Note: the PDK is modified. The flow below ran on ASAP7 with modified .lib files, in which the cells' delays, pin capacitances and power were randomly rescaled. The results are therefore not those of the original ASAP7. The other PDK files (.lef, .gds, wire RC) are unchanged.

**src/rtl/imm_ext_pkg.sv**
```systemverilog
// imm_ext_pkg
// Shared constants for the immediate extender:
//   - extension mode encodings carried on in_mode
//   - occupancy encoding of the 2-entry output buffer
package imm_ext_pkg;

  localparam logic [1:0] IMM_SIGN   = 2'b00;
  localparam logic [1:0] IMM_ZERO   = 2'b01;
  localparam logic [1:0] IMM_UPPER  = 2'b10;
  localparam logic [1:0] IMM_BRANCH = 2'b11;

  typedef enum logic [1:0] {
    OCC_EMPTY = 2'd0,
    OCC_ONE   = 2'd1,
    OCC_TWO   = 2'd2
  } occ_e;

endpackage

```
**src/rtl/imm_ext_core.sv**
```systemverilog
// imm_ext_core
// Purely combinational immediate extension.
// Parameters: IN_W (2 .. OUT_W-2), OUT_W (>= IN_W+2)
// Ports:
//   imm  in  IN_W   raw immediate
//   mode in  2      SIGN / ZERO / UPPER / BRANCH
//   ext  out OUT_W  extended value
module imm_ext_core
  import imm_ext_pkg::*;
#(
  parameter int IN_W  = 16,
  parameter int OUT_W = 32
) (
  input  logic [IN_W-1:0]  imm,
  input  logic [1:0]       mode,
  output logic [OUT_W-1:0] ext
);

  logic [OUT_W-1:0] sign_ext;
  logic [OUT_W-1:0] zero_ext;
  logic [OUT_W-1:0] upper_ext;

  assign sign_ext  = {{(OUT_W-IN_W){imm[IN_W-1]}}, imm};
  assign zero_ext  = {{(OUT_W-IN_W){1'b0}}, imm};
  assign upper_ext = {imm, {(OUT_W-IN_W){1'b0}}};

  always_comb begin
    // NOTE: default assignment first so no path through the case can infer a latch.
    ext = sign_ext;
    case (mode)
      IMM_SIGN:   ext = sign_ext;
      IMM_ZERO:   ext = zero_ext;
      IMM_UPPER:  ext = upper_ext;
      IMM_BRANCH: ext = sign_ext << 2;  // top two bits fall off
      default:    ext = sign_ext;
    endcase
  end

endmodule

```
**src/rtl/imm_extend_pipe.sv**
```systemverilog
// imm_extend_pipe
// Immediate extender with a 2-entry output FIFO so the consumer can stall.
// Results are extended at accept time; the buffer holds extended values.
// Optional feature: define IMMEXT_CNT_EN to add the xfer_cnt port, a 16-bit
// wrapping count of accepted inputs.
// Ports:
//   Clk       in   rising-edge clock
//   Reset_n   in   asynchronous active-low reset
//   in_valid  in   in_imm/in_mode valid
//   in_ready  out  buffer not full (depends on state only)
//   in_imm    in   IN_W raw immediate
//   in_mode   in   2-bit extension mode
//   out_valid out  buffer not empty
//   out_ready in   consumer takes out_data
//   out_data  out  OUT_W head entry
//   xfer_cnt  out  16-bit accept count (IMMEXT_CNT_EN only)
module imm_extend_pipe
  import imm_ext_pkg::*;
#(
  parameter int IN_W  = 16,
  parameter int OUT_W = 32
) (
  input  logic             Clk,
  input  logic             Reset_n,
  input  logic             in_valid,
  output logic             in_ready,
  input  logic [IN_W-1:0]  in_imm,
  input  logic [1:0]       in_mode,
  output logic             out_valid,
  input  logic             out_ready,
  output logic [OUT_W-1:0] out_data
`ifdef IMMEXT_CNT_EN
  ,
  output logic [15:0]      xfer_cnt
`endif
);

  occ_e             state;
  logic [OUT_W-1:0] head;
  logic [OUT_W-1:0] tail;
  logic [OUT_W-1:0] ext;
  logic             push;
  logic             pop;

  imm_ext_core #(
    .IN_W  (IN_W),
    .OUT_W (OUT_W)
  ) u_core (
    .imm  (in_imm),
    .mode (in_mode),
    .ext  (ext)
  );

  // Both flags derive from the state register only, so no input reaches them
  // combinationally.
  assign in_ready  = (state != OCC_TWO);
  assign out_valid = (state != OCC_EMPTY);
  assign out_data  = head;

  assign push = in_valid && in_ready;
  assign pop  = out_valid && out_ready;

  always_ff @(posedge Clk or negedge Reset_n) begin
    if (!Reset_n) begin
      // NOTE: the two entries are reset because out_data must read 0 in reset;
      // a plain storage array with no such visibility would not need it.
      state <= OCC_EMPTY;
      head  <= '0;
      tail  <= '0;
    end else begin
      // NOTE: non-blocking assignments so every register updates from
      // pre-edge values, e.g. head <= tail in TWO sees the old tail.
      case (state)
        OCC_EMPTY: begin
          if (push) begin
            head  <= ext;
            state <= OCC_ONE;
          end
        end
        OCC_ONE: begin
          case ({push, pop})
            2'b10: begin
              tail  <= ext;
              state <= OCC_TWO;
            end
            2'b01: state <= OCC_EMPTY;
            2'b11: head <= ext;  // old head leaves, new result takes its place
            default: ;
          endcase
        end
        OCC_TWO: begin
          if (pop) begin
            head  <= tail;
            state <= OCC_ONE;
          end
        end
        default: state <= OCC_EMPTY;
      endcase
    end
  end

`ifdef IMMEXT_CNT_EN
  always_ff @(posedge Clk or negedge Reset_n) begin
    if (!Reset_n) begin
      xfer_cnt <= '0;
    end else if (push) begin
      xfer_cnt <= xfer_cnt + 16'd1;  // wraps naturally at 16 bits
    end
  end
`endif

endmodule

```
**config.mk**
```make
export PLATFORM = asap7
export DESIGN_NAME = imm_extend_pipe
export DESIGN_NICKNAME = d
export VERILOG_FILES = /design/src/rtl/imm_ext_pkg.sv /design/src/rtl/imm_ext_core.sv /design/src/rtl/imm_extend_pipe.sv
export SDC_FILE = /design/constraint.sdc
export NUM_CORES = 1
export LEC_CHECK = 0
export BUFFER_PORTS_ARGS = -buffer_cell BUFx2_ASAP7_75t_R
export CAP_MARGIN = 20
export CORE_MARGIN = 1
export CORE_UTILIZATION = 60
export CORNER = TC
export CTS_CLUSTER_DIAMETER = 20
export DETAILED_ROUTE_END_ITERATION = 10
export MAX_ROUTING_LAYER = M5
export PLACE_DENSITY = 0.82
export SLEW_MARGIN = 40
export SYNTH_ARGS = -nofsm -noshare
export SYNTH_HDL_FRONTEND = slang
export SYNTH_HIERARCHICAL = 1
export SYNTH_MINIMUM_KEEP_SIZE = 0
export SYNTH_SLANG_ARGS = --single-unit
export TC_NLDM_LIB_FILES = /design/modified/asap7sc7p5t_AO_RVT_TT_nldm_211120.lib /design/modified/asap7sc7p5t_INVBUF_RVT_TT_nldm_220122.lib /design/modified/asap7sc7p5t_OA_RVT_TT_nldm_211120.lib /design/modified/asap7sc7p5t_SIMPLE_RVT_TT_nldm_211120.lib /design/modified/asap7sc7p5t_SEQ_RVT_TT_nldm_220123.lib
export TNS_END_PERCENT = 5
```
**constraint.sdc**
```tcl
# times in ps, capacitances in fF
create_clock -name Clk -period 310 [get_ports Clk]
set_clock_uncertainty 20 [all_clocks]
set_input_delay 77.5 -clock Clk [delete_from_list [all_inputs] [get_ports Clk]]
set_output_delay 77.5 -clock Clk [all_outputs]
set_load 0.5 [all_outputs]
```
**asap7_excerpts/config.mk**
```make
# Some lines of asap7/config.mk
# The design's config.mk overrides what is set with ?=.
export DONT_USE_CELLS          = *x1p*_ASAP7* *xp*_ASAP7*
export DONT_USE_CELLS          += SDF* ICG*
export PLACE_DENSITY ?= 0.60
export MIN_ROUTING_LAYER       ?= M2
export MIN_CLK_ROUTING_LAYER   ?= M4
export MAX_ROUTING_LAYER       ?= M7
```
**asap7_excerpts/tech.lef**
```lef
# Some lines of asap7/lef/asap7_tech_1x_201209.lef
LAYER M2
  TYPE ROUTING ;
  DIRECTION HORIZONTAL ;
  WIDTH 0.018 ;
  PITCH 0.045 0.036 ;
END M2
LAYER M3
  TYPE ROUTING ;
  DIRECTION VERTICAL ;
  PITCH 0.036 ;
  WIDTH 0.018 ;
END M3
LAYER M4
  TYPE ROUTING ;
  DIRECTION HORIZONTAL ;
  PITCH 0.048 ;
  WIDTH 0.024 ;
END M4
LAYER M5
  TYPE ROUTING ;
  DIRECTION VERTICAL ;
  PITCH 0.048 ;
  WIDTH 0.024 ;
END M5
LAYER M6
  TYPE ROUTING ;
  DIRECTION HORIZONTAL ;
  PITCH 0.064 ;
  WIDTH 0.032 ;
END M6
LAYER M7
  TYPE ROUTING ;
  DIRECTION VERTICAL ;
  PITCH 0.064 ;
  WIDTH 0.032 ;
  TYPE ROUTING ;
  DIRECTION VERTICAL ;
END M7
# Some lines of asap7/lef/asap7sc7p5t_28_R_1x_220121a.lef
SITE asap7sc7p5t
  CLASS CORE ;
  SIZE 0.054 BY 0.270 ;
END asap7sc7p5t
```
**asap7_excerpts/setRC.tcl**
```tcl
# Some lines of asap7/setRC.tcl
# Resistance in kohm and capacitance in fF, per um of wire. Final timing uses extracted values instead.
set_layer_rc -layer M2 -resistance 4.62311E-02 -capacitance 1.84542E-01
set_layer_rc -layer M3 -resistance 3.63251E-02 -capacitance 1.53955E-01
set_layer_rc -layer M4 -resistance 2.03083E-02 -capacitance 1.89434E-01
set_layer_rc -layer M5 -resistance 1.93005E-02 -capacitance 1.71593E-01
set_layer_rc -layer M6 -resistance 1.18619E-02 -capacitance 1.76146E-01
set_layer_rc -layer M7 -resistance 1.25311E-02 -capacitance 1.47030E-01
set_wire_rc -signal -resistance 3.23151E-02 -capacitance 1.73323E-01
set_wire_rc -clock -resistance 5.13971E-02 -capacitance 1.44549E-01
```
**asap7_excerpts/modified/cells.lib**
```liberty
/* modified .lib (not the original values) */
/* Excerpt of the modified library that the flow read. Cells: for some kinds of gate, the type with
   the most total area after synthesis of the first run. Some cells of the worst setup path after
   layout of the first run are included. Delay tables are given for some arcs of that path, cut to
   the rows and columns near its slews and loads. The other tables are samples, cut to their first
   index points. Units and nominal conditions, the same in each file, are given once. Everything
   else is left out. */
/* /design/modified/asap7sc7p5t_AO_RVT_TT_nldm_211120.lib (modified) */
library (asap7sc7p5t_AO_RVT_TT_nldm_211120) {
  delay_model : table_lookup;
  capacitive_load_unit (1,ff);
  leakage_power_unit : "1pW";
  time_unit : "1ps";
  voltage_unit : "1V";
  input_threshold_pct_fall : 50;
  input_threshold_pct_rise : 50;
  nom_voltage : 0.7;
  output_threshold_pct_fall : 50;
  output_threshold_pct_rise : 50;
  slew_lower_threshold_pct_fall : 10;
  slew_lower_threshold_pct_rise : 10;
  slew_upper_threshold_pct_fall : 90;
  slew_upper_threshold_pct_rise : 90;
  lu_table_template (delay_template_7x7_x1) {
    variable_1 : input_net_transition;
    variable_2 : total_output_net_capacitance;
  }
  power_lut_template (power_template_7x7_x1) {
    variable_1 : input_transition_time;
    variable_2 : total_output_net_capacitance;
  }
  cell (AO211x2_ASAP7_75t_R) {
    area : 0.23328;
    leakage_power () {
      value : 129.558;
    }
    pin (Y) {
      direction : output;
      function : "(A1 * A2) + (B) + (C)";
      timing () {
        related_pin : "A1";
        timing_sense : positive_unate;
        timing_type : combinational;
        cell_rise (delay_template_7x7_x1) {
          index_1 ("5, 10");
          index_2 ("1.44, 2.88, 5.76");
          values ( \
            "30.1202, 34.4538, 41.8388", \
            "31.6487, 36.0077, 43.3947" \
          );
        }
      }
      internal_power () {
        related_pin : "C";
        when : "(!A1 * !A2 * !B)";
        rise_power (power_template_7x7_x1) {
          index_1 ("5, 10, 20");
          index_2 ("1.44, 2.88");
          values ( \
            "0.231288, 0.243551", \
            "0.219975, 0.231896", \
            "0.204829, 0.213048" \
          );
        }
      }
    }
    pin (A1) {
      direction : input;
      capacitance : 0.877512;
    }
    pin (A2) {
      direction : input;
      capacitance : 0.826818;
    }
    pin (B) {
      direction : input;
      capacitance : 0.79553;
    }
    pin (C) {
      direction : input;
      capacitance : 0.834073;
    }
  }
}
/* /design/modified/asap7sc7p5t_INVBUF_RVT_TT_nldm_220122.lib (modified) */
library (asap7sc7p5t_INVBUF_RVT_TT_nldm_211120) {
  lu_table_template (delay_template_7x7_x1) {
    variable_1 : input_net_transition;
    variable_2 : total_output_net_capacitance;
  }
  cell (BUFx2_ASAP7_75t_R) {
    area : 0.0729;
    leakage_power () {
      value : 72.3058;
    }
    pin (Y) {
      direction : output;
      function : "A";
      timing () {
        related_pin : "A";
        timing_sense : positive_unate;
        timing_type : combinational;
        cell_rise (delay_template_7x7_x1) {
          index_1 ("20, 40");
          index_2 ("1.44, 2.88");
          values ( \
            "17.7662, 20.412", \
            "22.1033, 24.832" \
          );
        }
      }
    }
    pin (A) {
      direction : input;
      capacitance : 0.683877;
    }
  }
  cell (INVx1_ASAP7_75t_R) {
    area : 0.04374;
    leakage_power () {
      value : 30.1837;
    }
    pin (Y) {
      direction : output;
      function : "!A";
    }
    pin (A) {
      direction : input;
      capacitance : 0.60133;
    }
  }
  cell (INVx5_ASAP7_75t_R) {
    area : 0.10206;
    pin (Y) {
      direction : output;
      function : "!A";
      timing () {
        related_pin : "A";
        timing_sense : negative_unate;
        timing_type : combinational;
        cell_fall (delay_template_7x7_x1) {
          index_1 ("20, 40, 80");
          index_2 ("11.52, 23.04");
          values ( \
            "22.2939, 32.6679", \
            "29.8746, 42.3494", \
            "39.8102, 57.0633" \
          );
        }
      }
    }
    pin (A) {
      direction : input;
      capacitance : 2.82027;
    }
  }
}
/* /design/modified/asap7sc7p5t_OA_RVT_TT_nldm_211120.lib (modified) */
library (asap7sc7p5t_OA_RVT_TT_nldm_211120) {
  lu_table_template (delay_template_7x7_x1) {
    variable_1 : input_net_transition;
    variable_2 : total_output_net_capacitance;
  }
  power_lut_template (power_template_7x7_x1) {
    variable_1 : input_transition_time;
    variable_2 : total_output_net_capacitance;
  }
  cell (OA31x2_ASAP7_75t_R) {
    area : 0.2187;
    leakage_power () {
      value : 84.0937;
    }
    pin (Y) {
      direction : output;
      function : "(A1 * B1) + (A2 * B1) + (A3 * B1)";
      timing () {
        related_pin : "A1";
        timing_sense : positive_unate;
        timing_type : combinational;
        cell_rise (delay_template_7x7_x1) {
          index_1 ("5, 10");
          index_2 ("1.44, 2.88, 5.76");
          values ( \
            "22.1715, 25.383, 30.7785", \
            "23.3146, 26.52, 31.9264" \
          );
        }
      }
      internal_power () {
        related_pin : "B1";
        when : "(!A1 * !A2 * A3)";
        rise_power (power_template_7x7_x1) {
          index_1 ("5, 10, 20");
          index_2 ("1.44, 2.88");
          values ( \
            "0.190838, 0.197963", \
            "0.188164, 0.195478", \
            "0.183299, 0.18934" \
          );
        }
      }
    }
    pin (A1) {
      direction : input;
      capacitance : 0.987567;
    }
    pin (A2) {
      direction : input;
      capacitance : 0.992675;
    }
    pin (A3) {
      direction : input;
      capacitance : 1.19128;
    }
    pin (B1) {
      direction : input;
      capacitance : 0.562016;
    }
  }
}
/* /design/modified/asap7sc7p5t_SIMPLE_RVT_TT_nldm_211120.lib (modified) */
library (asap7sc7p5t_SIMPLE_RVT_TT_nldm_211120) {
  lu_table_template (delay_template_7x7_x1) {
    variable_1 : input_net_transition;
    variable_2 : total_output_net_capacitance;
  }
  cell (AND3x1_ASAP7_75t_R) {
    area : 0.08748;
    leakage_power () {
      value : 65.494;
    }
    pin (Y) {
      direction : output;
      function : "(A * B * C)";
      timing () {
        related_pin : "A";
        timing_sense : positive_unate;
        timing_type : combinational;
        cell_rise (delay_template_7x7_x1) {
          index_1 ("5, 10");
          index_2 ("0.72, 1.44");
          values ( \
            "17.0845, 20.0348", \
            "18.0952, 21.0824" \
          );
        }
      }
    }
    pin (A) {
      direction : input;
      capacitance : 0.684116;
    }
    pin (B) {
      direction : input;
      capacitance : 0.641497;
    }
    pin (C) {
      direction : input;
      capacitance : 0.640656;
    }
  }
  cell (NAND2x1_ASAP7_75t_R) {
    area : 0.08748;
    leakage_power () {
      value : 68.4266;
    }
    pin (Y) {
      direction : output;
      function : "(!A) + (!B)";
      timing () {
        related_pin : "A";
        timing_sense : negative_unate;
        timing_type : combinational;
        cell_rise (delay_template_7x7_x1) {
          index_1 ("40, 80, 160");
          index_2 ("0.72, 1.44, 2.88, 5.76");
          values ( \
            "15.572, 18.4838, 23.466, 31.9168", \
            "21.3096, 25.4387, 32.085, 42.5932", \
            "29.5162, 35.1515, 44.2153, 58.7565" \
          );
        }
      }
    }
    pin (A) {
      direction : input;
      capacitance : 1.27734;
    }
    pin (B) {
      direction : input;
      capacitance : 1.27753;
    }
  }
  cell (NOR2x1_ASAP7_75t_R) {
    area : 0.08748;
    leakage_power () {
      value : 67.2915;
    }
    pin (Y) {
      direction : output;
      function : "(!A * !B)";
      timing () {
        related_pin : "A";
        timing_sense : negative_unate;
        timing_type : combinational;
        cell_rise (delay_template_7x7_x1) {
          index_1 ("5, 10");
          index_2 ("0.72, 1.44");
          values ( \
            "12.2499, 15.953", \
            "14.2345, 17.9669" \
          );
        }
      }
    }
    pin (A) {
      direction : input;
      capacitance : 1.0314;
    }
    pin (B) {
      direction : input;
      capacitance : 1.0477;
    }
  }
  cell (TIEHIx1_ASAP7_75t_R) {
    area : 0.04374;
    leakage_power () {
      value : 0.596246;
    }
    pin (H) {
      direction : output;
      function : "1";
    }
  }
}
/* /design/modified/asap7sc7p5t_SEQ_RVT_TT_nldm_220123.lib (modified) */
library (asap7sc7p5t_SEQ_RVT_TT_nldm_220123) {
  lu_table_template (delay_template_7x7) {
    variable_1 : input_net_transition;
    variable_2 : total_output_net_capacitance;
  }
  power_lut_template (passive_power_template_7x1) {
    variable_1 : input_transition_time;
  }
  cell (DFFASRHQNx1_ASAP7_75t_R) {
    area : 0.37908;
    leakage_power () {
      value : 204.874;
    }
    pin (QN) {
      direction : output;
      function : "IQN";
      timing () {
        related_pin : "CLK";
        timing_sense : non_unate;
        timing_type : rising_edge;
        cell_rise (delay_template_7x7) {
          index_1 ("20, 40, 80");
          index_2 ("5.76, 11.52, 23.04");
          values ( \
            "65.6737, 84.6269, 120.388", \
            "70.0246, 88.959, 124.842", \
            "76.1885, 95.1366, 130.996" \
          );
        }
      }
    }
    pin (CLK) {
      direction : input;
      capacitance : 0.425867;
      internal_power () {
        when : "(!D * !RESETN * !SETN * !QN)";
        rise_power (passive_power_template_7x1) {
          index_1 ("5, 10, 20");
          values ( \
            "0.392511, 0.388239, 0.381065" \
          );
        }
      }
    }
    pin (D) {
      direction : input;
      capacitance : 0.516745;
    }
    pin (RESETN) {
      direction : input;
      capacitance : 0.680607;
    }
    pin (SETN) {
      direction : input;
      capacitance : 0.993094;
    }
    ff (IQN,IQNN) {
      clear : "!SETN";
      clocked_on : "CLK";
      next_state : "!D";
      preset : "!RESETN";
    }
  }
}
```
# results with the modified .lib
# --- Word-level counts from Yosys, hierarchy flattened ---
# Index checks and enable logic that the tools add are counted.
totals:
  in_bits: 22
  output_inout_bits: 34
  reg_bits: 66
classes:
  reduce_logical: 9
  mux: 9
  n_eq_ne: 13
op_table:
  columns: ["operator", "count"]
  rows:
  - ["case mux 32 bit (4 select lines)", 1]
  - ["two-way mux 32 bit", 3]
  - ["case mux 32 bit (3 select lines)", 1]
  - ["== test 2 bit, second input constant", 5]
  - ["== test 2 x 1 -> 1 bit, second input constant", 3]
  - ["inequality test 2 bit, second input constant", 3]
  - ["case mux 2 bit (3 select lines)", 1]
  - ["logical NOT 2 bit", 2]
  - ["two-way mux 2 bit", 2]
  - ["case mux 2 bit (2 select lines)", 1]
  - ["AND reduction 4 bit", 1]
  - ["inequality test 3 x 2 -> 1 bit, second input constant", 1]
  - ["AND reduction 3 bit", 1]
  - ["nonzero test 3 bit", 1]
  - ["logical AND 1 bit", 2]
  - ["inequality test 2 x 1 -> 1 bit, second input constant", 1]
  - ["AND reduction 2 bit", 1]
  - ["nonzero test 2 bit", 1]

# --- Logic depth before layout (Yosys ltp) ---
# Gate-level depths: netlist of the first run.
depth:
  ltp_word: 5
  mapped_depth: 7
  mapped_depth_nobuf: 5

# --- Hierarchy ---
# The synthesis of the first run kept the hierarchy.
modules_own_cells:
  columns: ["module", "n_inst", "area_each_um2", "cells_per_inst"]
  rows:
  - ["imm_extend_pipe", 1, 59.501, 377]
  - ["imm_ext_core", 1, 8.077, 76]

# --- Worst setup path after synthesis of the first run ---
# No wires, ideal clock.
synth_path:
  kind: "input to register"
  startpoint: "in in_valid"
  endpoint: "reg head[0] (netlist: out_data[0])"
  setup_time_ps: 14.5
  n_path_buf: 2
  cell_stages: 5
  arrival_time_ps: 209.3
  slack_ps: 66.2
  t_required_ps: 275.5
  path_cell_list: "OA211x2 -> BUFx6f -> AOI21x1 -> BUFx6f -> OA31x2"
synth_via:
  elab_chain_len: 4
synth_rtl:
  columns: ["item", "line_no", "rtl"]
  rows:
  - ["start, declared", "imm_extend_pipe.sv:25", "input logic in_valid,"]
  - ["logical AND 1 bit *", "imm_extend_pipe.sv:60", "assign push = in_valid && in_ready;"]
  - ["== test 2 bit", "imm_extend_pipe.sv:81", "case ({push, pop})"]
  - ["inequality test 2 x 1 -> 1 bit (no line)", null, null]
  - ["AND reduction 4 bit (no line) *", null, null]
  - ["end signal, assigned", "imm_extend_pipe.sv:76", "head <= ext;"]
  - ["end signal, assigned", "imm_extend_pipe.sv:87", "2'b11: head <= ext;"]
  - ["end signal, assigned", "imm_extend_pipe.sv:93", "head <= tail;"]
  - ["end, declared", "imm_extend_pipe.sv:39", "logic [OUT_W-1:0] head;"]
# Mark *: on every way between the ends. The rest lies on a longest branch, timed or not.
# A chain may end at the register's enable or synchronous reset.

# --- Worst setup path after layout of the first run ---
layout_path:
  startpoint: "reg state[1]"
  endpoint: "out in_ready"
layout_via:
  elab_chain_len: 1
layout_rtl:
  columns: ["item", "line_no", "rtl"]
  rows:
  - ["start, declared", "imm_extend_pipe.sv:38", "occ_e state;"]
  - ["start signal, assigned", "imm_extend_pipe.sv:67", "state <= OCC_EMPTY;"]
  - ["start signal, assigned", "imm_extend_pipe.sv:77", "state <= OCC_ONE;"]
  - ["start signal, assigned", "imm_extend_pipe.sv:84", "state <= OCC_TWO;"]
  - ["inequality test 2 bit", "imm_extend_pipe.sv:56", "assign in_ready = (state != OCC_TWO);"]
  - ["end, declared", "imm_extend_pipe.sv:26", "output logic in_ready,"]
# No other way between the ends.

# --- The excerpt's cells in the synthesized netlist of the first run ---
synth_cell_usage:
  columns: ["cell_type", "count", "total_area_um2"]
  rows:
  - ["DFFASRHQNx1", 66, 25.019]
  - ["AO211x2", 32, 7.465]
  - ["OA31x2", 32, 6.998]
  - ["AND3x1", 34, 2.974]
  - ["INVx1", 68, 2.974]
  - ["BUFx2", 35, 2.552]
  - ["NAND2x1", 3, 0.262]
  - ["NOR2x1", 1, 0.087]
  - ["TIEHIx1", 1, 0.044]
  - ["types not in the excerpt (13)", 181, 19.202]
  - ["total", 453, 67.578]

# --- Cell delays on the worst setup path of the routed design of the first run ---
# With extracted wires. A load is pins plus wire; the timer also models wire resistance, so a delay can differ from the table's value at that load.
layout_launch:
  kind: "register to output"
  launch_clk_at_ps: 51.9
layout_path_arcs:
  columns: ["cell_type", "arc", "edge_in_out", "input_wire_delay_ps", "input_slew_ps", "load_cap_fF", "arc_delay_ps"]
  rows:
  - ["DFFASRHQNx1", "CLK -> QN", "rise -> rise", 0.0, 24.6, 6.04, 67.3]
  - ["INVx5", "A -> Y", "rise -> fall", 0.9, 52.5, 14.06, 34.8]
  - ["NAND2x1", "A -> Y", "fall -> rise", 2.2, 45.8, 1.87, 21.0]
  - ["BUFx2", "A -> Y", "rise -> rise", 0.1, 22.4, 0.68, 16.9]
layout_path_end:
  arrival_time_ps: 195.0
  t_required_ps: 212.5
  slack_ps: 17.5

# results with the modified .lib
==> flow_metrics.env, run 1 <==
export IMPL_status="finished, final reports clean"
export IMPL_power_w=0.001269
export IMPL_syn_area_um2=67.58
export IMPL_avgSynthCellArea_um2=0.1492
export IMPL_die_area_um2=159.1
export IMPL_critPathTopFamily="flip-flops"
export IMPL_dpl_instance_area_um2=74.80
export IMPL_cts_tree="done"
export IMPL_worst_slew_pin_slew_ps=121.4
export IMPL_grt_start_max_net_pins=35
export IMPL_synthTopCellsByArea="DFFASRHQNx1 (37%), AO211x2 (11%), OA31x2 (10%)"
export IMPL_drv_cap=0
export IMPL_clk_pin_slew_ps=25
export IMPL_critPathArrivalTime_ps=195
export IMPL_grtUsagem4_pct=2.195
export IMPL_gp_congestion=0.5864
export IMPL_use_m3_pct=21.71
export IMPL_std_cell_rows=39
export IMPL_num_vias=4627
export IMPL_ys_warnings_count=33
export IMPL_path_class="reg -> out"
export IMPL_drt_pass1_iterations=3
export IMPL_peakVddDrop_v=0.008319
export IMPL_setup_tns_ps=0
export IMPL_dieHeight_um=12.61
export IMPL_grt_overflow_total=0
export IMPL_io_buffers=55
export IMPL_areaGrowthSynthToFinish_pct=12.95
export IMPL_powerDensity_nw_per_um2=16620
export IMPL_slew_violations=0
export IMPL_cp_num_buf_inv=2
export IMPL_rsz0062_at_grt="false"
export IMPL_yosys_area_top_type="DFFASRHQNx1"
export IMPL_drive_gt1_share_pct=40.71
export IMPL_cts_sinks=66
export IMPL_report_final_hold_viol_count=0
export IMPL_seq_area_frac_synth_pct=37.02
export IMPL_grt_use_m2_pct=24.30
export IMPL_routedWlPerCell_um=2.075
export IMPL_clockRootBuffer="BUFx2"
export IMPL_required_ps=213
export IMPL_core_um2=111.5
export IMPL_drt_iter0_drc=95
export IMPL_num_antenna_cells=0
export IMPL_io_pins=56
export IMPL_setup_viol=0
export IMPL_worstPathCellList="INVx5 -> NAND2x1 -> BUFx2"
export IMPL_fin_crit_sh_pct=94.37
export IMPL_grt_pass1_vias=4300
export IMPL_path_max_fanout=13
export IMPL_post_route_cell_area_um2=76.33
export IMPL_worstHoldPathType="in -> reg"
export IMPL_yosysUniqueCellTypes=22
export IMPL_ant_nets=0
export IMPL_max_clock_path_buffers=2
export IMPL_grt_pass1_wl_mm=2.154
export IMPL_fmax_mhz=3418
export IMPL_ys_ff_latch=66
export IMPL_die_w_um=12.61
export IMPL_p_leak_nw=28.93
export IMPL_wl_mm=1.334
export IMPL_finalNetCount=582
export IMPL_htree_levels=3
export IMPL_slowest_delay_ps=67
export IMPL_slew_headroom_pct=62.05
export IMPL_synth_cells=453
export IMPL_endpoint_kind="output pin"
export IMPL_hpwlAfterDp_um=948.5
export IMPL_drc=0
export IMPL_utilization_pct=68.49
export IMPL_grt_busiest_layer="M2"
export IMPL_yosysTopAreaCellShare_pct=37.02
export IMPL_grtUsageTotal_pct=13.53
export IMPL_hold_worst_slack_ps=18.54
export IMPL_numCtsBuffers=9
export IMPL_cpMaxStageDelayCell="DFFASRHQNx1"
export IMPL_fin_crit_ps=292.5
export IMPL_clk_latency_ps=52
export IMPL_avgViaCountPerCell=7.196
export IMPL_initial_utilization_pct=60.64
export IMPL_cts_hold_buf=0
export IMPL_startpoint_type="register"
-- worst reg2reg max path, stage delays in order (launching register included) --
cell         delay (ps)
DFFASRHQNx1          68
BUFx3                33
OA211x2              40
AOI21x1              19
BUFx6f               30
OA31x2               51
-- through the flow --
| stage | worst slack [ps] | std cells |
|---|---|---|
| floorplan | 66.16 | 518 |
| global route | 6.804 | 643 |
| finish | 17.46 | 643 |
| global placement | 33.77 | 625 |
| CTS | 5.154 | 641 |
| detailed placement | 32.22 | 625 |
-- report_power, final --
group | internal [W] | leakage, nW | switching [W]
clock | 0.0000944 | 0.744 | 0.0000841
sequential | 0.000514 | 8.14 | 0.0000482
combinational | 0.000310 | 20.0 | 0.000218
total | 0.000918 | 28.9 | 0.000350
-- cell families after synthesis --
kind of cell	count (synthesis)	share of synthesized area, %
other	1	0.06472
flip-flops	66	37.02
buffers and inverters	115	10.46
AND/OR/NAND/NOR	60	8.457
AO/OA/AOI/OAI	211	43.99
-- worst paths after layout --
check	cells past startpoint	endpoint	startpoint	slack (ps)
setup / recovery	3	in_ready	state[1]	17
hold / removal	2	state[1]	out_ready	19
min in group asynchronous	1	tail[18]	Reset_n	20
hold reg to reg	2	tail[16]	tail[16]	44
max in group asynchronous	2	tail[14]	Reset_n	174
setup reg to reg	5	out_data[8]	state[1]	34
-- synthesized netlist by cell type --
library cell / n
AND2x2: 14
AO21x1: 53
TIEHIx1: 1
AOI21x1: 34
NAND2x1: 3
BUFx2: 35
BUFx12f: 1
AO22x1: 9
NOR2x1: 1
INVx2: 1
AO22x2: 6
INVx1: 68
OA31x2: 32
BUFx6f: 6
AO21x2: 11
AND2x4: 8
AO211x2: 32
DFFASRHQNx1: 66
OA21x2: 33
OA211x2: 1
AND3x1: 34
BUFx3: 4
-- registers in the layout, indices dropped and copies added, names as in the netlist --
name      count
out_data     32
state         2
tail         32
-- area by class of cell --
| cell class | count | area, um2 |
|---|---|---|
| multi-input cells | 271 | 35.44 |
| fillers | 545 | 35.12 |
| flip-flops and latches | 66 | 25.02 |
| repair buffers | 77 | 6.284 |
| inverters | 69 | 3.091 |
| tie cells | 66 | 2.887 |
| well taps | 78 | 2.274 |
| clock buffers | 14 | 1.239 |
| clock inverters | 2 | 0.08748 |
-- cell usage in the layout (no fill, tap or decap) --
cell type,instances
OA31x2,32
AO22x2,6
DFFASRHQNx1,66
BUFx3,16
BUFx5,3
TIEHIx1,66
NOR2x1,1
AND3x1,34
AO21x2,11
BUFx2,64
AOI21x1,34
INVx2,1
AO21x1,53
AND2x4,8
OA21x2,33
INVx1,69
INVx5,1
BUFx4f,2
AND2x2,14
NAND2x1,3
AO211x2,32
AO22x1,9
BUFx6f,6
OA211x2,1
-- what timing repair did --
| item | CTS | global route |
|---|---|---|
| gates cloned | 0 | 0 |
| endpoints found under the setup margin | 1 | 1 |
| gates resized for setup | 1 | 1 |
| setup buffers | 0 | 2 |
-- layer usage --
| layer | vias up | wire [um] |
|---|---|---|
| M7 | - | 0 |
| M6 | 0 | 0 |
| M5 | 0 | 28 |
| M4 | 40 | 149 |
| M3 | 343 | 672 |
| M2 | 2525 | 483 |
| M1 | 1719 | - |
(Power assumes the default switching activity.)
==> run 2: changes to the inputs <==
CORE_ASPECT_RATIO = 0.8   (was not set)
# results with the modified .lib
==> flow_metrics.env, run 2 (synthesis results as in run 1) <==
export IMPL_status="finished, final reports clean"
export IMPL_m3_length_um=688
export IMPL_fin_crit_ps=294.5
export IMPL_report_final_hold_viol_count=0
export IMPL_finalNetCount=579
export IMPL_grt_pass1_wl_mm=2.232
export IMPL_htree_levels=3
export IMPL_powerDensity_nw_per_um2=17010
export IMPL_worstPathCellList="BUFx6f -> NAND2x1 -> BUFx2"
export IMPL_io_buffers=55
export IMPL_cts_sinks=66
export IMPL_fmax_mhz=3396
export IMPL_areaGrowthSynthToFinish_pct=12.43
export IMPL_drc=0
export IMPL_wl_m2_um=497
export IMPL_rsz0062_at_grt="false"
export IMPL_cpMaxStageDelayCell="DFFASRHQNx1"
export IMPL_numCtsBuffers=9
export IMPL_setup_tns_ps=0
export IMPL_cts_tree="done"
export IMPL_dpl_instance_area_um2=74.47
export IMPL_peakVddDrop_v=0.004031
export IMPL_num_vias=4709
export IMPL_startpoint_type="register"
export IMPL_io_pins=56
export IMPL_drt_pass1_iterations=2
export IMPL_drt_iter0_drc=82
export IMPL_max_clock_path_buffers=2
export IMPL_grtUsageTotal_pct=14.12
export IMPL_gp_congestion=0.5969
export IMPL_fin_crit_sh_pct=94.99
export IMPL_rrSetupSlack_ps=32
export IMPL_worstHoldPathType="in -> reg"
export IMPL_wl_m4_um=165
export IMPL_setup_viol=0
export IMPL_clockRootBuffer="BUFx4"
export IMPL_placed_cells=614
export IMPL_min_from="out_ready"
export IMPL_pre_cts_ws_ps=36.23
export IMPL_hpwlAfterDp_um=942.3
export IMPL_worst_slew_pin_slew_ps=116.1
export IMPL_layout_common_cells="INVx1 (68), DFFASRHQNx1 (66), TIEHIx1 (66)"
export IMPL_path_max_fanout=17
export IMPL_path_class="reg -> out"
export IMPL_std_cell_rows=34
export IMPL_ctsResizeCount=0
export IMPL_dieHeight_um=11.49
export IMPL_drv_cap=0
export IMPL_slew_violations=0
export IMPL_post_route_cell_area_um2=75.98
export IMPL_min_to="state[1]"
export IMPL_hold_path_cell_count=2
export IMPL_cts_hold_buf=0
export IMPL_grt_pass1_vias=4369
export IMPL_initial_utilization_pct=62.25
export IMPL_grt_start_max_net_pins=67
export IMPL_instances_no_fill=630
export IMPL_clk_pin_slew_ps=18
export IMPL_die_area_um2=159.3
export IMPL_core_um2=108.6
export IMPL_postCtsSetupRepairBufs=0
export IMPL_slew_headroom_pct=63.72
export IMPL_drive_gt1_share_pct=40.57
export IMPL_fill_cells=514
export IMPL_avgViaCountPerCell=7.475
export IMPL_clk_latency_ps=51
export IMPL_critPathArrivalTime_ps=197
export IMPL_p_leak_nw=28.89
export IMPL_final_common_cell="INVx1"
export IMPL_required_ps=213
export IMPL_hold_worst_slack_ps=20.68
export IMPL_r2r_start="state[0]"
export IMPL_endpoint_kind="output pin"
export IMPL_wl_mm=1.385
export IMPL_num_antenna_cells=0
export IMPL_fin_ws_ps=15.54
export IMPL_ant_nets=0
export IMPL_die_w_um=13.87
export IMPL_routedWlPerCell_um=2.198
export IMPL_reg2reg_depth=4
export IMPL_grt_overflow_total=0
export IMPL_slowest_delay_ps=78
export IMPL_r2r_end="out_data[27]"
[run 2: metal layers]
metal,part of all wire [%],vias up,track usage [%]
M5,2.5,0,2.479
M6,0,0,-
M7,0,-,-
M2,36,2584,25.59
M1,-,1713,-
M3,50,371,21.95
M4,12,41,2.862
[run 2: worst max-delay path by stage]
stage / startpoint / to / slack (ps) / cells past startpoint
final: state[0] / in_ready / 16 / 3
after global routing: state[0] / in_ready / 10 / 3
after CTS: state[0] / in_ready / 17 / 3
after detailed placement: in_mode[1] / out_data[10] / 36 / 6
after global placement: in_mode[1] / out_data[10] / 40 / 6
after floorplan: in_valid / out_data[0] / 66 / 5
[run 2: final cells by class]
cell class / instances / area [um2] / area share (%)
clock buffers: 11 / 1.152 / 1.516
clock inverters: 5 / 0.3499 / 0.4606
inverters: 69 / 3.062 / 4.030
multi-input cells: 271 / 35.44 / 46.65
flip-flops and latches: 66 / 25.02 / 32.93
well taps: 68 / 1.983 / 2.610
tie cells: 66 / 2.887 / 3.800
repair buffers: 74 / 6.080 / 8.002
[run 2: stage by stage]
stage	util [%]	total power, W
3_3_place_gp	68.60	0.001092
2_1_floorplan	-	0.0009950
4_1_cts	69.98	0.001294
3_5_place_dp	68.60	0.001101
5_1_grt	69.98	0.001327
6_report	69.98	0.001293
[run 2: where the power goes]
group | internal, W | switching, W | total (W)
combinational | 0.000309 | 0.000219 | 0.000528
clock | 0.000108 | 0.0000908 | 0.000199
sequential | 0.000516 | 0.0000497 | 0.000566
[run 2: worst max-delay path: cells and delay by family, from the launching register on]
kind                   cells  cell delay [ps]
AND/OR/NAND/NOR            1               14
flip-flops                 1               78
buffers and inverters      2               50
==> run 3: changes to the inputs <==
CORE_UTILIZATION = 58   (was 60)
PLACE_DENSITY = 0.81   (was 0.82)
SYNTH_HIERARCHICAL = not set   (was 1)
SYNTH_MINIMUM_KEEP_SIZE = not set   (was 0)
# results with the modified .lib
==> flow_metrics.env, run 3 <==
export IMPL_max_clock_path_buffers=2
export IMPL_final_common_cell="AO21x1"
export IMPL_ys_ff_latch=66
export IMPL_grt_overflow_total=0
export IMPL_areaGrowthSynthToFinish_pct=15.60
export IMPL_worstHoldPathType="in -> reg"
export IMPL_drive_gt1_share_pct=31.10
export IMPL_power_w=0.001213
export IMPL_setup_tns_ps=0
export IMPL_std_cell_rows=31
export IMPL_core_um2=89.94
export IMPL_avgViaCountPerCell=6.967
export IMPL_peakVddDrop_v=0.007392
export IMPL_synth_cells=394
export IMPL_hpwlAfterDp_um=758.4
export IMPL_ys_flop_type="DFFASRHQNx1"
export IMPL_clockRootBuffer="BUFx4"
export IMPL_dieHeight_um=10.63
export IMPL_finalNetCount=526
export IMPL_power_frac_comb_pct=34.3
export IMPL_slowest_delay_ps=77
export IMPL_yosys_area_top_type="DFFASRHQNx1"
export IMPL_seqCellArea_um2=25.02
export IMPL_setup_viol=0
export IMPL_fmax_mhz=3351
export IMPL_required_ps=213
export IMPL_initial_utilization_pct=59.96
export IMPL_powerDensity_nw_per_um2=19460
export IMPL_endpoint_kind="output pin"
export IMPL_netSwitchingFraction_pct=25.71
export IMPL_cts_sinks=66
export IMPL_synthTopCellsByArea="DFFASRHQNx1 (46%), AO21x1 (12%), OA21x2 (6.1%)"
export IMPL_slew_headroom_pct=48.08
export IMPL_grt_pass1_vias=3490
export IMPL_drt_iter0_drc=112
export IMPL_io_pins=56
export IMPL_ant_nets=0
export IMPL_rrSetupSlack_ps=16
export IMPL_cpMaxStageDelayCell="DFFASRHQNx1"
export IMPL_grt_pass1_wl_mm=1.719
export IMPL_fin_crit_ps=298.5
export IMPL_drt_pass1_iterations=4
export IMPL_grt_start_max_net_pins=66
export IMPL_async_flop_share_pct=100.0
export IMPL_fin_crit_sh_pct=96.28
export IMPL_pre_cts_ws_ps=23.68
export IMPL_drv_cap=0
export IMPL_path_class="reg -> out"
export IMPL_io_buffers=55
export IMPL_cp_startpoint="state[0]"
export IMPL_crit_end="in_ready"
export IMPL_routedWlPerCell_um=1.867
export IMPL_wl_mm=1.064
export IMPL_num_antenna_cells=0
export IMPL_drc=0
export IMPL_seqPwrFrac_pct=49.8
export IMPL_report_final_hold_viol_count=0
export IMPL_cts_hold_buf=0
export IMPL_status="finished, final reports clean"
export IMPL_r2r_start="state[0]"
export IMPL_grtUsageTotal_pct=12.81
export IMPL_gp_congestion=0.5681
export IMPL_die_w_um=12.78
export IMPL_clk_pin_slew_ps=17
export IMPL_avgSynthCellArea_um2=0.1369
export IMPL_fill_cells=474
export IMPL_ctsResizeCount=0
export IMPL_reg2reg_depth=4
export IMPL_die_area_um2=135.8
export IMPL_path_max_fanout=9
export IMPL_fin_ws_ps=11.54
export IMPL_rsz0062_at_grt="false"
export IMPL_seq_area_frac_synth_pct=46.39
export IMPL_worstPathCellList="AND2x2 -> INVx1 -> BUFx2"
export IMPL_multi_input_area_um2=23.56
export IMPL_p_switching_w=0.0003119
export IMPL_p_int_w=0.0009011
export IMPL_numCtsBuffers=9
export IMPL_yosysUniqueCellTypes=21
export IMPL_startpoint_type="register"
export IMPL_synth_most_common_cell="AO21x1"
export IMPL_p_leak_nw=25.35
export IMPL_ys_top_cells_by_count="AO21x1 (73), DFFASRHQNx1 (66), INVx1 (51)"
export IMPL_ys_warnings_count=1
export IMPL_clk_latency_ps=49
export IMPL_worst_slew_pin_slew_ps=166.1
export IMPL_num_vias=3971
export IMPL_yosysTopAreaCellShare_pct=46.39
export IMPL_layout_common_cells="AO21x1 (73), DFFASRHQNx1 (66), TIEHIx1 (66)"
export IMPL_htree_levels=3
export IMPL_cts_tree="done"
export IMPL_power_frac_clock_pct=15.9
export IMPL_critPathArrivalTime_ps=201
export IMPL_r2r_end="tail[27]"
export IMPL_utilization_pct=69.31
export IMPL_slew_violations=0
export IMPL_syn_area_um2=53.93
## run 3: changes by cell type in the layout (fill, tap and decap cells not counted), sizes merged, moves of 2 or more
cell and change:
INV -16, AND2 -15, AO211 -32, OR3 +16
AO21 +17, OAI21 +2, BUF -7, OA31 -32
AOI21 -14, AND3 -18, NAND2 +30, OA211 +16
## run 3: timing repair
action / 4_1_cts / 5_1_grt
hold endpoints to repair: 0 / 0
endpoints found under the setup margin: 1 / 0
setup buffers: 1 / 0
## run 3: through the flow
stage / std cells / area [um2] / hold WS, ps
after floorplan: 459 / 56.77 / 26.31
after global placement: 554 / 60.83 / 27.94
after detailed placement: 554 / 60.83 / 28.74
after CTS: 570 / 62.34 / 22.45
after global routing: 570 / 62.34 / 21.60
final: 570 / 62.34 / 23.49
## run 3: worst min-delay path by stage
stage,endpoint,cells after the start,slack (ps),startpoint
4_1_cts,state[1],2,22,out_ready
5_1_grt,state[1],2,22,out_ready
3_3_place_gp,tail[0],1,28,tail[0]
6_report,state[1],2,23,out_ready
3_5_place_dp,tail[0],1,29,tail[0]
2_1_floorplan,tail[0],1,26,tail[0]
## run 3: per-layer routing
metal	vias to the layer above	wire length, um	global-route usage (%)
M1	1484	-	-
M2	2150	396	24.14
M3	298	509	18.99
M4	39	129	2.635
M5	0	28	2.448
M6	0	0	-
M7	-	0	-
## run 3: worst max-delay path: cells and delay by family, from the launching register on
kind / cells / cell delay (ps)
simple gates: 1 / 30
buf+inv: 2 / 43
flops: 1 / 77
## run 3: cell type report
cell class / instances / share of cell area (%)
Multi-Input combinational cell: 240 / 37.79
Clock inverter: 3 / 0.2572
Tie cell: 66 / 4.630
Tap cell: 62 / 2.900
Sequential cell: 66 / 40.13
Inverter: 55 / 3.999
Clock buffer: 12 / 2.035
Timing Repair Buffer: 66 / 8.255
## run 3: kinds of logic after synthesis
| logic type | share of synthesized area, % |
|---|---|
| buffers and inverters | 9.840 |
| DFF | 46.39 |
| other | 0.08110 |
| AOI/OAI and AO/OA | 32.01 |
| and+or+nand+nor | 11.68 |
## run 3: power by group through the flow
stage | logic (W) | registers (W) | clock network [W]
5_1_grt | 0.000436 | 0.000609 | 0.000201
2_1_floorplan | 0.000333 | 0.000603 | 0
4_1_cts | 0.000417 | 0.000604 | 0.000194
6_report | 0.000416 | 0.000604 | 0.000193
3_5_place_dp | 0.000413 | 0.000612 | 0
3_3_place_gp | 0.000409 | 0.000611 | 0
